`src/rtl/jpeg_pkg.sv`:
```
// Shared types and constants for the JPEG byte stuffer.
// JPEG_EOI_MARKER_EN adds the EOI_FF/EOI_D9 states that append the end-of-image marker.
package jpeg_pkg;

  localparam logic [7:0] BYTE_FF    = 8'hFF;
  localparam logic [7:0] BYTE_STUFF = 8'h00;
  localparam logic [7:0] EOI_LO     = 8'hD9;

`ifdef JPEG_EOI_MARKER_EN
  typedef enum logic [2:0] {
    ST_IDLE, ST_LOAD, ST_EMIT, ST_STUFF, ST_EOI_FF, ST_EOI_D9
  } state_t;
`else
  typedef enum logic [1:0] {
    ST_IDLE, ST_LOAD, ST_EMIT, ST_STUFF
  } state_t;
`endif

  typedef struct packed {
    logic        last;
    logic [4:0]  bits;
    logic [31:0] data;
  } fifo_entry_t;

  // Final words get their unused tail filled with 1s; bits==0 means a full word.
  function automatic logic [31:0] pad_word(input fifo_entry_t e);
    logic [31:0] w;
    w = e.data;
    if (e.last && (e.bits != 5'd0)) w = e.data | (32'hFFFF_FFFF >> e.bits);
    return w;
  endfunction

  function automatic logic [2:0] byte_count(input fifo_entry_t e);
    logic [5:0] rounded;
    rounded = {1'b0, e.bits} + 6'd7;
    if (!e.last || (e.bits == 5'd0)) return 3'd4;
    return rounded[5:3];
  endfunction

endpackage

```
`src/rtl/jpeg_word_fifo.sv`:
```
// Synchronous word FIFO with registered pointers; one extra pointer bit separates full from empty.
// Write while full is accepted only when a read frees a slot in the same cycle.
module jpeg_word_fifo
  import jpeg_pkg::*;
#(
  parameter int DEPTH = 8
) (
  input  logic        clk,
  input  logic        rst,
  input  logic        wr_en,
  input  fifo_entry_t wr_data,
  input  logic        rd_en,
  output fifo_entry_t rd_data,
  output logic        full,
  output logic        empty
);

  localparam int AW = $clog2(DEPTH);

  logic [AW:0] wr_ptr, rd_ptr;
  fifo_entry_t mem [DEPTH];
  logic        do_wr, do_rd;

  assign empty   = (wr_ptr == rd_ptr);
  assign full    = (wr_ptr[AW] != rd_ptr[AW]) && (wr_ptr[AW-1:0] == rd_ptr[AW-1:0]);
  assign do_rd   = rd_en && !empty;
  assign do_wr   = wr_en && (!full || do_rd);
  assign rd_data = mem[rd_ptr[AW-1:0]];

  always_ff @(posedge clk or posedge rst) begin
    if (rst) begin
      wr_ptr <= '0;
      rd_ptr <= '0;
    end else begin
      if (do_wr) wr_ptr <= wr_ptr + 1'b1;
      if (do_rd) rd_ptr <= rd_ptr + 1'b1;
    end
  end

  always_ff @(posedge clk) begin
    if (do_wr) mem[wr_ptr[AW-1:0]] <= wr_data;
  end

endmodule

```
`src/rtl/jpeg_byte_stuffer.sv`:
```
// Serialises buffered 32-bit Huffman words into bytes, inserting 0x00 after every 0xFF; first byte 2 cycles after the strobe.
// Valid/ready output holds while stalled; JPEG_EOI_MARKER_EN appends an unstuffed FF D9 after the final word.
module jpeg_byte_stuffer
  import jpeg_pkg::*;
#(
  parameter int FIFO_DEPTH = 8
) (
  input  logic        clk,
  input  logic        rst,
  input  logic [31:0] JPEG_bitstream,
  input  logic        data_ready,
  input  logic        last_word,
  input  logic [4:0]  last_bits,
  output logic [7:0]  out_byte,
  output logic        out_valid,
  input  logic        out_ready,
  output logic        out_last,
  output logic        overflow,
  output logic        busy
);

  state_t      state, state_nxt, done_state;
  fifo_entry_t wr_entry, rd_entry, entry_q;
  logic        fifo_full, fifo_empty, pop, push, xfer;
  logic [31:0] shift_q;
  logic [2:0]  count_q;
  logic        final_q;

  assign wr_entry = '{last: last_word, bits: last_bits, data: JPEG_bitstream};
  assign pop      = (state == ST_IDLE) && !fifo_empty;
  assign push     = data_ready && (!fifo_full || pop);
  assign xfer     = out_valid && out_ready;
  assign busy     = !fifo_empty || (state != ST_IDLE);

  jpeg_word_fifo #(.DEPTH(FIFO_DEPTH)) u_fifo (
    .clk     (clk),
    .rst     (rst),
    .wr_en   (push),
    .wr_data (wr_entry),
    .rd_en   (pop),
    .rd_data (rd_entry),
    .full    (fifo_full),
    .empty   (fifo_empty)
  );

`ifdef JPEG_EOI_MARKER_EN
  assign done_state = final_q ? ST_EOI_FF : ST_IDLE;
`else
  assign done_state = ST_IDLE;
`endif

  always_ff @(posedge clk or posedge rst) begin
    if (rst) state <= ST_IDLE;
    else     state <= state_nxt;
  end

  always_ff @(posedge clk or posedge rst) begin
    if (rst) begin
      entry_q  <= '0;
      shift_q  <= '0;
      count_q  <= '0;
      final_q  <= 1'b0;
      overflow <= 1'b0;
    end else begin
      if (data_ready && fifo_full && !pop) overflow <= 1'b1;
      if (pop) entry_q <= rd_entry;
      if (state == ST_LOAD) begin
        shift_q <= pad_word(entry_q);
        count_q <= byte_count(entry_q);
        final_q <= entry_q.last;
      end else if ((state == ST_EMIT) && xfer) begin
        shift_q <= {shift_q[23:0], 8'h00};
        count_q <= count_q - 3'd1;
      end
    end
  end

  // Outputs come only from registered state, so they hold while out_ready is low.
  always_comb begin
    state_nxt = state;
    out_valid = 1'b0;
    out_byte  = BYTE_STUFF;
    out_last  = 1'b0;
    case (state)
      ST_IDLE: if (!fifo_empty) state_nxt = ST_LOAD;
      ST_LOAD: state_nxt = ST_EMIT;
      ST_EMIT: begin
        out_valid = 1'b1;
        out_byte  = shift_q[31:24];
`ifndef JPEG_EOI_MARKER_EN
        out_last  = final_q && (count_q == 3'd1) && (shift_q[31:24] != BYTE_FF);
`endif
        if (xfer) begin
          if (shift_q[31:24] == BYTE_FF) state_nxt = ST_STUFF;
          else if (count_q == 3'd1)      state_nxt = done_state;
        end
      end
      ST_STUFF: begin
        out_valid = 1'b1;
        out_byte  = BYTE_STUFF;
`ifndef JPEG_EOI_MARKER_EN
        out_last  = final_q && (count_q == 3'd0);
`endif
        if (xfer) state_nxt = (count_q != 3'd0) ? ST_EMIT : done_state;
      end
`ifdef JPEG_EOI_MARKER_EN
      ST_EOI_FF: begin
        out_valid = 1'b1;
        out_byte  = BYTE_FF;
        if (xfer) state_nxt = ST_EOI_D9;
      end
      ST_EOI_D9: begin
        out_valid = 1'b1;
        out_byte  = EOI_LO;
        out_last  = 1'b1;
        if (xfer) state_nxt = ST_IDLE;
      end
`endif
      default: state_nxt = ST_IDLE;
    endcase
  end

endmodule

```
`config.mk`:
```
export PLATFORM = ihp-sg13g2
export DESIGN_NAME = jpeg_byte_stuffer
export DESIGN_NICKNAME = d
export VERILOG_FILES = /design/src/rtl/jpeg_pkg.sv /design/src/rtl/jpeg_word_fifo.sv /design/src/rtl/jpeg_byte_stuffer.sv
export SDC_FILE = /design/constraint.sdc
export NUM_CORES = 1
export LEC_CHECK = 0
export BUFFER_PORTS_ARGS = -buffer_cell sg13g2_buf_2
export CORE_MARGIN = 24
export CORE_UTILIZATION = 59
export DETAILED_ROUTE_END_ITERATION = 10
export PLACE_DENSITY_LB_ADDON = 0.05
export SETUP_SLACK_MARGIN = 0.4
export SYNTH_ARGS = -nofsm -noshare
export SYNTH_HDL_FRONTEND = slang
export SYNTH_SLANG_ARGS = --single-unit
```
`constraint.sdc`:
```
create_clock -name clk -period 5 [get_ports clk]
set_input_delay 0.5 -clock clk [delete_from_list [all_inputs] [get_ports clk]]
set_output_delay 0.5 -clock clk [all_outputs]
set_load 0.005 [all_outputs]
```
# Word-level counts from Yosys, hierarchy flattened
# Memories as Yosys holds them, arrays and structs flattened. A register that Yosys moved wholly into a read port is not among the register bits.
# Cells that the tools add are included.
[op_classes] add_sub_neg=4 eq_ne=13 shifts=1 muxes=21 n_bitwise=1 n_reduce_logical=30
[ops] op="2-to-1 mux 32 bit" n=3
[ops] op="bitwise OR 32 bit" n=1
[ops] op=">> shifter 32 x 5 -> 32 bit (first input constant)" n=1
[ops] op="logical AND 1 bit" n=13
[ops] op="2-to-1 mux 2 bit" n=6
[ops] op="2-to-1 mux 3 bit" n=4
[ops] op="adder 4 x 1 -> 4 bit (second input constant)" n=2
[ops] op="equality test 8 bit (second input constant)" n=1
[ops] op="2-to-1 mux 8 bit" n=1
[ops] op="inequality test 8 bit (second input constant)" n=1
[ops] op="case mux 2 bit (4 select lines)" n=1
[ops] op="adder 5 x 3 -> 6 bit (second input constant)" n=1
[ops] op="inequality test 2 bit (second input constant)" n=3
[ops] op="zero test 5 bit" n=1
[ops] op="2-to-1 mux 1 bit" n=5
[ops] op="nonzero test 5 bit" n=1
[ops] op="equality test 2 bit (second input constant)" n=2
[ops] op="equality test 4 bit" n=1
[ops] op="zero test 1 bit" n=4
[ops] op="logical OR 1 bit" n=4
[ops] op="AND reduction 4 bit" n=1
[ops] op="nonzero test 2 bit" n=2
[ops] op="equality test 3 x 1 -> 1 bit (second input constant)" n=1
[ops] op="equality test 3 bit" n=1
[ops] op="9 further kinds" n=9
[totals] register_bits=47 mem_bits_rw=304 inputBits=42 out_inout_bits=12 elab_cells=78 n_memories=1
[mem_list] name="u_fifo.mem" depth=8 word_bits=38 read_ports=1 rd_clocked_by_memory_dff=1 wr=1 line_no="jpeg_word_fifo.sv:21" source="fifo_entry_t mem [DEPTH];"

# Logic depth before layout (Yosys ltp)
# Gate-level depths: netlist of the first run.
[depth] depth_word=8 mapped_depth=9 depth_no_buf=4

# By module
# A second synthesis of the first run with hierarchy kept.
[unflattened] cells_unflattened=1313 area_unflattened_um2=33448.3
[modules_own_cells] mod="jpeg_word_fifo" n_inst=1 cells_per_inst=889 area_each_um2=26043.9 seq_area_each_um2=15284.5
[modules_own_cells] mod="jpeg_byte_stuffer" n_inst=1 cells_per_inst=424 area_each_um2=7404.4 seq_area_each_um2=3772.1

# Least setup slack after synthesis of the first run
# No wires, ideal clock.
[synth_path] path_type="input to register" from="input out_ready" to="register shift_q[31]" setup_time_ns=0.122 t_arrival_ns=1.195 t_required_ns=4.878 setup_slack_ns=3.683 path_stages=6 n_path_buf=3 cell_sequence="buf_2 -> nand3b_1 -> buf_1 -> buf_2 -> mux2_1 -> mux2_1"
[synth_via] elab_chain_cells=3
[synth_lines] item="start, declared" line_no="jpeg_byte_stuffer.sv:16" source="input logic out_ready,"
[synth_lines] item="logical AND 1 bit" line_no="jpeg_byte_stuffer.sv:32" source="assign xfer = out_valid && out_ready;"
[synth_lines] item="logical AND 1 bit" line_no="jpeg_byte_stuffer.sv:71" source="end else if ((state == ST_EMIT) && xfer) begin"
[synth_lines] item="nonzero test 2 bit (no source line)"
[synth_lines] item="end signal, assigned" line_no="jpeg_byte_stuffer.sv:68" source="shift_q <= pad_word(entry_q);"
[synth_lines] item="end signal, assigned" line_no="jpeg_byte_stuffer.sv:72" source="shift_q <= {shift_q[23:0], 8'h00};"
[synth_lines] item="end, declared" line_no="jpeg_byte_stuffer.sv:25" source="logic [31:0] shift_q;"
# No other way between the ends.
# A chain may end at the register's enable or synchronous reset.

# Worst setup path in the final report of the first run
[layout_path] from="register u_fifo.rd_ptr[0]" to="register, netlist name entry_q[37]"
[layout_via] elab_chain_cells=3
[layout_lines] item="start, declared" line_no="jpeg_word_fifo.sv:20" source="logic [AW:0] wr_ptr, rd_ptr;"
[layout_lines] item="start signal, assigned" line_no="jpeg_word_fifo.sv:36" source="if (do_rd) rd_ptr <= rd_ptr + 1'b1;"
[layout_lines] item="equality test 4 bit" line_no="jpeg_word_fifo.sv:24" source="assign empty = (wr_ptr == rd_ptr);"
[layout_lines] item="zero test 1 bit" line_no="jpeg_byte_stuffer.sv:30" source="assign pop = (state == ST_IDLE) && !fifo_empty;"
[layout_lines] item="logical AND 1 bit" line_no="jpeg_byte_stuffer.sv:30"
# Parallel ways exist; a longest one is shown, timed or not.

==> results of run 1 <==
-- cells by family (layout without fill, tap and decap cells) --
group / after synthesis / after routing
muxes: 467 / 467
buffers and inverters: 141 / 242
DFF: 389 / 389
xor gates and xnor gates: 14 / 14
other: 1 / 304
AOI/OAI and AO/OA: 96 / 96
and+or+nand+nor: 137 / 137
-- report_power, final --
| part | internal [mW] | switching (mW) |
|---|---|---|
| clock | 1.76 | 0.897 |
| sequential | 6.30 | 0.589 |
| combinational | 2.07 | 1.30 |
-- registers in the layout, indices dropped and copies added (netlist names) --
signal and flops:
state 2, final_q 1, shift_q 32, entry_q 38, u_fifo.wr_ptr 4, u_fifo.rd_ptr 4, u_fifo.mem 304, count_q 3
overflow 1
-- layout make-up --
type | instances | area [µm²]
tie | 304 | 2210
timing repair buffer | 166 | 1300
multi-input combinational | 714 | 12400
sequential | 389 | 19100
clock buffer | 66 | 2780
fill | 2342 | 17900
inverter | 10 | 54.4
-- synth_stat cells (15+ instances only) --
cell type / instances
sg13g2_mux4_1: 76
sg13g2_buf_1: 61
sg13g2_mux2_1: 391
sg13g2_buf_2: 30
sg13g2_dfrbpq_1: 389
sg13g2_buf_8: 20
sg13g2_nor2_1: 24
sg13g2_a21oi_1: 27
sg13g2_nand2_1: 25
sg13g2_and2_1: 26
sg13g2_a22oi_1: 15
sg13g2_o21ai_1: 38
-- layer usage --
metal / vias up / track usage
Metal1: 5406 / -
Metal3: 100 / 0.148
Metal5: - / 0
Metal4: 0 / 0.000263
Metal2: 4743 / 0.200
-- stage by stage --
step / cells / hold WS [ns] / util / total power, mW / instance area [µm²]
floorplan: 1548 / 0.264 / - / 9.64 / 35500
global placement: 1583 / 0.278 / 0.629 / 10.2 / 35000
detailed placement: 1583 / 0.279 / 0.629 / 10.3 / 35000
CTS: 1649 / 0.290 / 0.679 / 13.0 / 37800
global route: 1649 / 0.300 / 0.679 / 13.4 / 37800
finish: 1649 / 0.288 / 0.679 / 12.9 / 37800
-- cells in the final DEF, fill, tap and decap left out --
| master | netlist | final |
|---|---|---|
| sg13g2_or4_1 | 2 | 2 |
| sg13g2_xor2_1 | 7 | 7 |
| sg13g2_and3_1 | 3 | 3 |
| sg13g2_nor4_1 | 4 | 4 |
| sg13g2_nand3_1 | 7 | 7 |
| sg13g2_nor3_2 | 1 | 1 |
| sg13g2_nand2_1 | 25 | 25 |
| sg13g2_nor2_1 | 24 | 24 |
| sg13g2_a22oi_1 | 15 | 15 |
| sg13g2_nand4_1 | 4 | 4 |
| sg13g2_or2_1 | 5 | 5 |
| sg13g2_tiehi | 1 | 304 |
| sg13g2_buf_1 | 61 | 113 |
| sg13g2_buf_2 | 30 | 53 |
| sg13g2_nand3b_1 | 4 | 4 |
| sg13g2_and2_1 | 26 | 26 |
| sg13g2_mux4_1 | 76 | 76 |
| sg13g2_nor2_2 | 2 | 2 |
| sg13g2_nor3_1 | 9 | 9 |
| sg13g2_or3_1 | 1 | 1 |
| sg13g2_and4_1 | 2 | 2 |
| sg13g2_a21oi_2 | 8 | 8 |
| sg13g2_o21ai_1 | 38 | 38 |
| sg13g2_a21oi_1 | 27 | 27 |
| sg13g2_dfrbpq_1 | 389 | 389 |
| sg13g2_inv_1 | 10 | 10 |
| sg13g2_buf_8 | 20 | 10 |
| sg13g2_a21o_1 | 2 | 2 |
| sg13g2_mux2_1 | 391 | 391 |
| sg13g2_nand2_2 | 1 | 1 |
| sg13g2_a221oi_1 | 6 | 6 |
| sg13g2_xnor2_1 | 7 | 7 |
| sg13g2_buf_16 | 11 | 56 |
| sg13g2_nand2b_1 | 8 | 8 |
| sg13g2_nor2b_1 | 9 | 9 |
-- worst min-delay path by stage --
stage | cells past startpoint | to | slack (ns) | from
2_1_floorplan | 1 | u_fifo.wr_ptr[3]$_DFFE_PP0P_ | 0.26 | u_fifo.wr_ptr[3]$_DFFE_PP0P_
3_3_place_gp | 1 | u_fifo.wr_ptr[3]$_DFFE_PP0P_ | 0.28 | u_fifo.wr_ptr[3]$_DFFE_PP0P_
3_5_place_dp | 1 | u_fifo.wr_ptr[3]$_DFFE_PP0P_ | 0.28 | u_fifo.wr_ptr[3]$_DFFE_PP0P_
4_1_cts | 1 | u_fifo.wr_ptr[3]$_DFFE_PP0P_ | 0.29 | u_fifo.wr_ptr[3]$_DFFE_PP0P_
5_1_grt | 1 | u_fifo.wr_ptr[3]$_DFFE_PP0P_ | 0.30 | u_fifo.wr_ptr[3]$_DFFE_PP0P_
6_report | 1 | u_fifo.wr_ptr[3]$_DFFE_PP0P_ | 0.29 | u_fifo.wr_ptr[3]$_DFFE_PP0P_
==> metrics.md, run 1 <==
| Metric | Value |
|---|---|
| Number of routed nets with antenna violations | `0` |
| Dominant synthesized flop cell | `sg13g2_dfrbpq_1` |
| # IOs | `54` |
| Metal4 WL | `548 µm` |
| Routed length on Metal2 | `27900 µm` |
| Syn_area_per_cell | `26.8 µm²` |
| RSZ-0062 raised after global routing | `false` |
| Vias per cell | `6.22` |
| Vias in the first global route | `11300` |
| Mapped cell area | `33300 µm²` |
| Cells on worst reg2reg path | `6` |
| Latest clock arrival within the worst-skew pair | `0.33 ns` |
| Area share of and/or/nand/nor cells after synthesis | `0.0370` |
| Signed area change from the synthesized netlist to the final layout | `13.4%` |
| Max-fanout violation count | `0` |
| Detailed Routing Iterations Pass 1 | `6` |
| Number of distinct library cells after synthesis | `36` |
| Worst path required time | `5.21 ns` |
| Initial standard-cell utilization of the core | `0.599` |
| Critical path endpoint | `entry_q[37]$_DFFE_PP0P_` |
| Detailed-route wire length | `53800 µm` |
| Grt ovf | `0` |
| X dimension of the die | `286 µm` |
| Post-Synthesis Cells | `1245` |
| TritonCTS clock tree | `done` |
| Final weighted congestion in routability-driven placement | `0.514` |
| Ranking of synthesized cells by area | `sg13g2_dfrbpq_1 57%, sg13g2_mux2_1 21%, sg13g2_mux4_1 8.7%` |
| Hold-fix buffer count after cts | `0` |
| Peak ir drop on the vdd network | `0.00548 V` |
| Max-slew violation count | `0` |
| Critical path endpoint category | `flip-flop` |
| CP bufs+invs | `3` |
| Clock-pin transition on the worst setup and hold timing paths | `0.03 ns` |
| Reg-to-Reg End | `entry_q[37]$_DFFE_PP0P_` |
| Mux cell area share after synthesis | `0.300` |
| Setup crit start kind | `flip-flop` |
| Number of buffers inserted to repair setup after CTS | `0` |
| Num CTS Buffers | `58` |
| Warnings, synthesis | `1` |
| Peak clock frequency supported by timing | `457 MHz` |
| Rel. slew slack | `0.827` |
| Series of cell instances along the critical path | `buf_1 -> buf_1 -> buf_1 -> mux4_1 -> mux2_1 -> mux2_1` |
| Post-synthesis register bit count | `389` |
| Levels on crit path | `6` |
| Remaining routing DRC violations | `0` |
| Crit path kind | `flip-flop to flip-flop` |
| Placeable core region | `55700 µm²` |
| Setup_tns | `0 ns` |
| Largest family of logic cells by synthesized area | `multiplexers` |
| Share of the clock period used by the worst path after layout | `0.438` |
| Setup Viol. Count Final | `0` |
| Clk Tree Root Cell | `sg13g2_buf_8` |
| Via count | `10200` |
| Ant. Diodes | `0` |
| Minimum clock period | `2.19 ns` |
| Post-placement setup slack | `2.78 ns` |
| Critical Path Start | `u_fifo.rd_ptr[0]$_DFFE_PP0P_` |
| Post-synthesis compound-gate area fraction | `0.0294` |
| Top-area cell type share of the netlist area | `0.572` |
| Sequential element share of the synthesized area | `0.572` |
| Die Area | `81600 µm²` |
| # rows | `62` |
| Die height | `286 µm` |
| Reg-to-reg slack, setup | `2.81 ns` |
| Largest area contributor in the netlist | `sg13g2_dfrbpq_1` |
| WL Metal3 | `25400 µm` |
| Gates resized, CTS repair | `0` |
| Overall routing resource usage | `0.0859` |
| Arrival @ worst endpoint | `2.40 ns` |
| Final hold violation count | `0` |
| Pleak | `1400 nW` |
| Fraction of synthesized cell area in xor and xnor cells | `0.00610` |
| Setup WS post-layout | `2.81 ns` |
| Maximum root-to-sink buffer count | `3` |
| Final clock skew | `0.00735 ns` |
| Buffers on Ports | `53` |
| # Taps | `0` |
| Most common cell type on the critical path | `sg13g2_buf_1` |
| Reg2Reg Launch Point | `u_fifo.rd_ptr[0]$_DFFE_PP0P_` |
| Hold WC Path Type | `flip-flop to flip-flop` |
| Slowest CP cell | `sg13g2_buf_1` |
| Num Clock Sinks | `389` |
| Avg WL per Cell | `32.6 µm` |
| Pin count of the biggest net entering global routing | `9` |
| Max Cap Violations | `0` |
| Family with the most delay on the worst path | `buffers and inverters` |
| Crit Path Max Fanout | `8` |
| Share of cells above drive strength 1 | `0.0794` |
| Slowest Stage Delay on Critical Path | `0.42 ns` |
| DP HPWL | `39900 µm` |
| Final-stage net count | `1685` |
| DR top layer | `Metal4` |
| Initial DRC count | `377` |
| Slew at the pin closest to its max-slew limit | `0.435 ns` |
| Wire length of the first global-routing pass | `82400 µm` |
| H-tree depth | `3` |
| Power density over the cells | `342 nW/µm²` |
| Run status | `finished clean` |
| Initial antenna violation count | `0` |
No activity file was read; power rests on OpenSTA's default activity.
==> run 2, diff against run 1 <==
--- a/config.mk
+++ b/config.mk
@@ -7,7 +7,7 @@
 export LEC_CHECK = 0
 export BUFFER_PORTS_ARGS = -buffer_cell sg13g2_buf_2
 export CORE_MARGIN = 24
-export CORE_UTILIZATION = 59
+export CORE_UTILIZATION = 55
 export DETAILED_ROUTE_END_ITERATION = 10
 export PLACE_DENSITY_LB_ADDON = 0.05
 export SETUP_SLACK_MARGIN = 0.4
==> constraint.sdc (replaced) <==
create_clock -name clk -period 1.9 [get_ports clk]
set_input_delay 0.19 -clock clk [delete_from_list [all_inputs] [get_ports clk]]
set_output_delay 0.19 -clock clk [all_outputs]
set_load 0.005 [all_outputs]
==> run 2 against run 1 <==
  * Sequential share of layout area is 0.90 points lower
  * Total power rose to 2.7 times the previous value
  * Flip-flop and latch count stayed put
  * Register-to-register slack worse by 2.4 ns
  * Design area grew 1.9%
  * Non-clock buffer count up 52
  * Core utilization decreased by 3.1 points
  * Combinational power rose to 2.7 times the previous value
  * Global-route usage fell by 0.15 points
  * Via count rose by 2.2%
  * Critical path depth is 1 lower
  * Count of clock-buffer cells in the layout is the same
  * Critical endpoint is now busy
==> metrics.md, run 2 (synthesis gave the netlist of run 1 again) <==
| Metric | Value |
|---|---|
| Commonest non-fill, non-tap cell in the layout | `sg13g2_mux2_1 (unchanged)` |
| X dimension of the die | `294 µm (was 286 µm)` |
| H-tree depth | `3 (unchanged)` |
| TritonCTS clock tree | `done (unchanged)` |
| Crit Path Max Fanout | `6 (was 8)` |
| Maximum root-to-sink buffer count | `3 (unchanged)` |
| Number of flip-flops under the largest register name | `304 (unchanged)` |
| Num Clock Sinks | `389 (unchanged)` |
| Share of cells above drive strength 1 | `0.122 (was 0.0794)` |
| Switching power | `7.40 mW (was 2.78 mW)` |
| # rows | `64 (was 62)` |
| Internal Pwr Total | `26.9 mW (was 10.1 mW)` |
| Max-slew violation count | `0 (unchanged)` |
| Critical Path Start | `u_fifo.rd_ptr[1]$_DFFE_PP0P_ (was u_fifo.rd_ptr[0]$_DFFE_PP0P_)` |
| Critical path endpoint category | `primary output (was flip-flop)` |
| Clock-pin transition on the worst setup and hold timing paths | `0.03 ns (about the same)` |
| Area of all sequential standard cells | `19100 µm² (about the same)` |
| Num CTS Buffers | `58 (unchanged)` |
| Setup crit start kind | `flip-flop (unchanged)` |
| Avg WL per Cell | `32.7 µm (was 32.6 µm)` |
| Pleak | `1600 nW (was 1400 nW)` |
| Die height | `294 µm (was 286 µm)` |
| Cell area reported after detailed placement | `35400 µm² (was 35000 µm²)` |
| Area occupied by multi-input gates | `12400 µm² (about the same)` |
| Latest clock arrival within the worst-skew pair | `0.34 ns (was 0.33 ns)` |
| Worst path required time | `1.71 ns (was 5.21 ns)` |
| Overall routing resource usage | `0.0843 (was 0.0859)` |
| Grt ovf | `0 (unchanged)` |
| Hold WC Path Type | `input port to flip-flop (was flip-flop to flip-flop)` |
| Buffers on Ports | `53 (unchanged)` |
| Minimum clock period | `1.50 ns` |
| Peak ir drop on the vdd network | `0.0123 V (was 0.00548 V)` |
| Detailed Routing Iterations Pass 1 | `4 (was 6)` |
| Max Cap Violations | `0 (unchanged)` |
| Finished layout cell area | `38500 µm² (was 37800 µm²)` |
| Die Area | `86600 µm² (was 81600 µm²)` |
| Remaining routing DRC violations | `0 (unchanged)` |
| Initial DRC count | `400 (was 377)` |
| Final clock skew | `0.0110 ns (was 0.00735 ns)` |
| Detailed-route wire length | `55600 µm (was 53800 µm)` |
| Initial antenna violation count | `0 (unchanged)` |
| Fin util | `0.648 (was 0.679)` |
| Signed area change from the synthesized netlist to the final layout | `15.5% (was 13.4%)` |
| Run status | `finished clean (unchanged)` |
| Arrival @ worst endpoint | `1.31 ns (was 2.40 ns)` |
| Filler-free cell count of the finished design | `1701 (was 1649)` |
| DP HPWL | `40900 µm (was 39900 µm)` |
| Fillcell total | `2654 (was 2342)` |
| Number of routed nets with antenna violations | `0 (unchanged)` |
| Vias in the first global route | `11700 (was 11300)` |
| Clk Tree Root Cell | `sg13g2_buf_8 (unchanged)` |
| Final-stage net count | `1737 (was 1685)` |
| Rel. slew slack | `0.837 (was 0.827)` |
| Peak clock frequency supported by timing | `669 MHz` |
| Max-fanout violation count | `0 (unchanged)` |
| Share of total power in combinational logic | `0.267 (was 0.261)` |
| Via count | `10500 (was 10200)` |
| Pin count of the biggest net entering global routing | `9 (unchanged)` |
| Hold-fix buffer count after cts | `0 (unchanged)` |
| Setup_tns | `0 ns (unchanged)` |
| Ant. Diodes | `0 (unchanged)` |
| Reg2Reg Launch Point | `u_fifo.wr_ptr[3]$_DFFE_PP0P_ (was u_fifo.rd_ptr[0]$_DFFE_PP0P_)` |
| Reg-to-reg slack, setup | `0.45 ns (was 2.81 ns)` |
| # IOs | `54 (unchanged)` |
| Crit path kind | `flip-flop to primary output (was flip-flop to flip-flop)` |
| Final hold violation count | `0 (unchanged)` |
| # Taps | `0 (unchanged)` |
| Setup Viol. Count Final | `0 (unchanged)` |
| Final weighted congestion in routability-driven placement | `0.485 (was 0.514)` |
| RSZ-0062 raised after global routing | `true (was false)` |
| Wire length of the first global-routing pass | `84600 µm (was 82400 µm)` |
| Share of total power in sequential cells | `0.528 (was 0.533)` |
| Most frequent cells in the layout | `391 x sg13g2_mux2_1, 384 x sg13g2_dfrbpq_1, 304 x sg13g2_tiehi (was 391 x sg13g2_mux2_1, 389 x sg13g2_dfrbpq_1, 304 x sg13g2_tiehi)` |
| Placeable core region | `59500 µm² (was 55700 µm²)` |
| Vias per cell | `6.16 (was 6.22)` |
| Total placed cells including tap cells | `1611 (was 1583)` |
| Reg-to-Reg End | `u_fifo.mem[7][35]$_DFFE_PP_ (was entry_q[37]$_DFFE_PP0P_)` |
| Initial standard-cell utilization of the core | `0.561 (was 0.599)` |
| Cells on worst reg2reg path | `8 (was 6)` |
| Power density over the cells | `892 nW/µm² (was 342 nW/µm²)` |
| Clock network fraction of design power | `0.205 (was 0.206)` |
| Slew at the pin closest to its max-slew limit | `0.409 ns (was 0.435 ns)` |
| Share of the clock period used by the worst path after layout | `0.787` |
| Sw Share | `0.216 (about the same)` |
| Critical path endpoint | `busy (was entry_q[37]$_DFFE_PP0P_)` |
==> run 2: changes by cell type in the layout (fill, tap and decap cells not counted), moves of 5 or more <==
cell / previous run / this run
sg13g2_buf_8: 10 / 20
sg13g2_dfrbpq_2: 0 / 5
sg13g2_buf_4: 0 / 7
sg13g2_buf_1: 113 / 96
sg13g2_buf_2: 53 / 105
sg13g2_dfrbpq_1: 389 / 384
==> run 2: layer usage <==
layer / wire (µm) / global-route usage / vias to the layer above
Metal1: - / - / 5516
Metal2: 28100 / 0.192 / 4831
Metal3: 26700 / 0.148 / 127
Metal4: 806 / 0.00150 / 0
Metal5: 0 / 0 / -
==> run 2: power groups by stage <==
stage | registers (mW) | logic [mW] | clock network [mW]
5_1_grt | 18.5 | 9.93 | 7.36
2_1_floorplan | 17.5 | 7.88 | 0
3_3_place_gp | 18.2 | 8.86 | 0
4_1_cts | 18.2 | 9.10 | 7.08
6_report | 18.1 | 9.17 | 7.04
3_5_place_dp | 18.3 | 8.98 | 0
==> run 2: critical path, cell delays in order (launching register included) <==
cell	delay, ns
sg13g2_dfrbpq_2	0.24
sg13g2_xnor2_1	0.13
sg13g2_and3_2	0.17
sg13g2_buf_2	0.11
sg13g2_nand3_1	0.18
sg13g2_buf_2	0.13
==> run 2: how the worst min path moves through the flow <==
stage                                      start                      endpoint  slack, ns  depth (start not counted)
floorplan           u_fifo.wr_ptr[3]$_DFFE_PP0P_  u_fifo.wr_ptr[3]$_DFFE_PP0P_       0.26                          1
global placement            overflow$_DFFE_PP0P_          overflow$_DFFE_PP0P_       0.27                          1
detailed placement          overflow$_DFFE_PP0P_          overflow$_DFFE_PP0P_       0.28                          1
CTS                           JPEG_bitstream[25]   u_fifo.mem[1][25]$_DFFE_PP_       0.07                          2
global route                  JPEG_bitstream[19]   u_fifo.mem[3][19]$_DFFE_PP_       0.07                          2
finish                        JPEG_bitstream[25]   u_fifo.mem[7][25]$_DFFE_PP_        0.1                          2
==> run 2: repair_timing <==
item,4_1_cts,5_1_grt
setup endpoints to repair,172,225
setup buffers,10,14
resized for setup,16,13
endpoints found under the hold margin,0,0
pin swaps,5,7
==> run 2: metrics by stage <==
step | power [mW] | worst slack (ns) | hold WS [ns]
after floorplan | 25.4 | 0.758 | 0.264
final | 34.3 | 0.404 | 0.0999
after detailed placement | 27.2 | 0.219 | 0.275
after global routing | 35.8 | 0.316 | 0.0739
after global placement | 27.1 | 0.267 | 0.273
after CTS | 34.4 | 0.294 | 0.0705
==> run 2: layout make-up <==
class / count / area share
inverters: 10 / 0.00146
tie cells: 304 / 0.0573
multi-input cells: 714 / 0.322
repair buffers: 218 / 0.0516
flip-flops and latches: 389 / 0.495
clock buffers: 66 / 0.0721
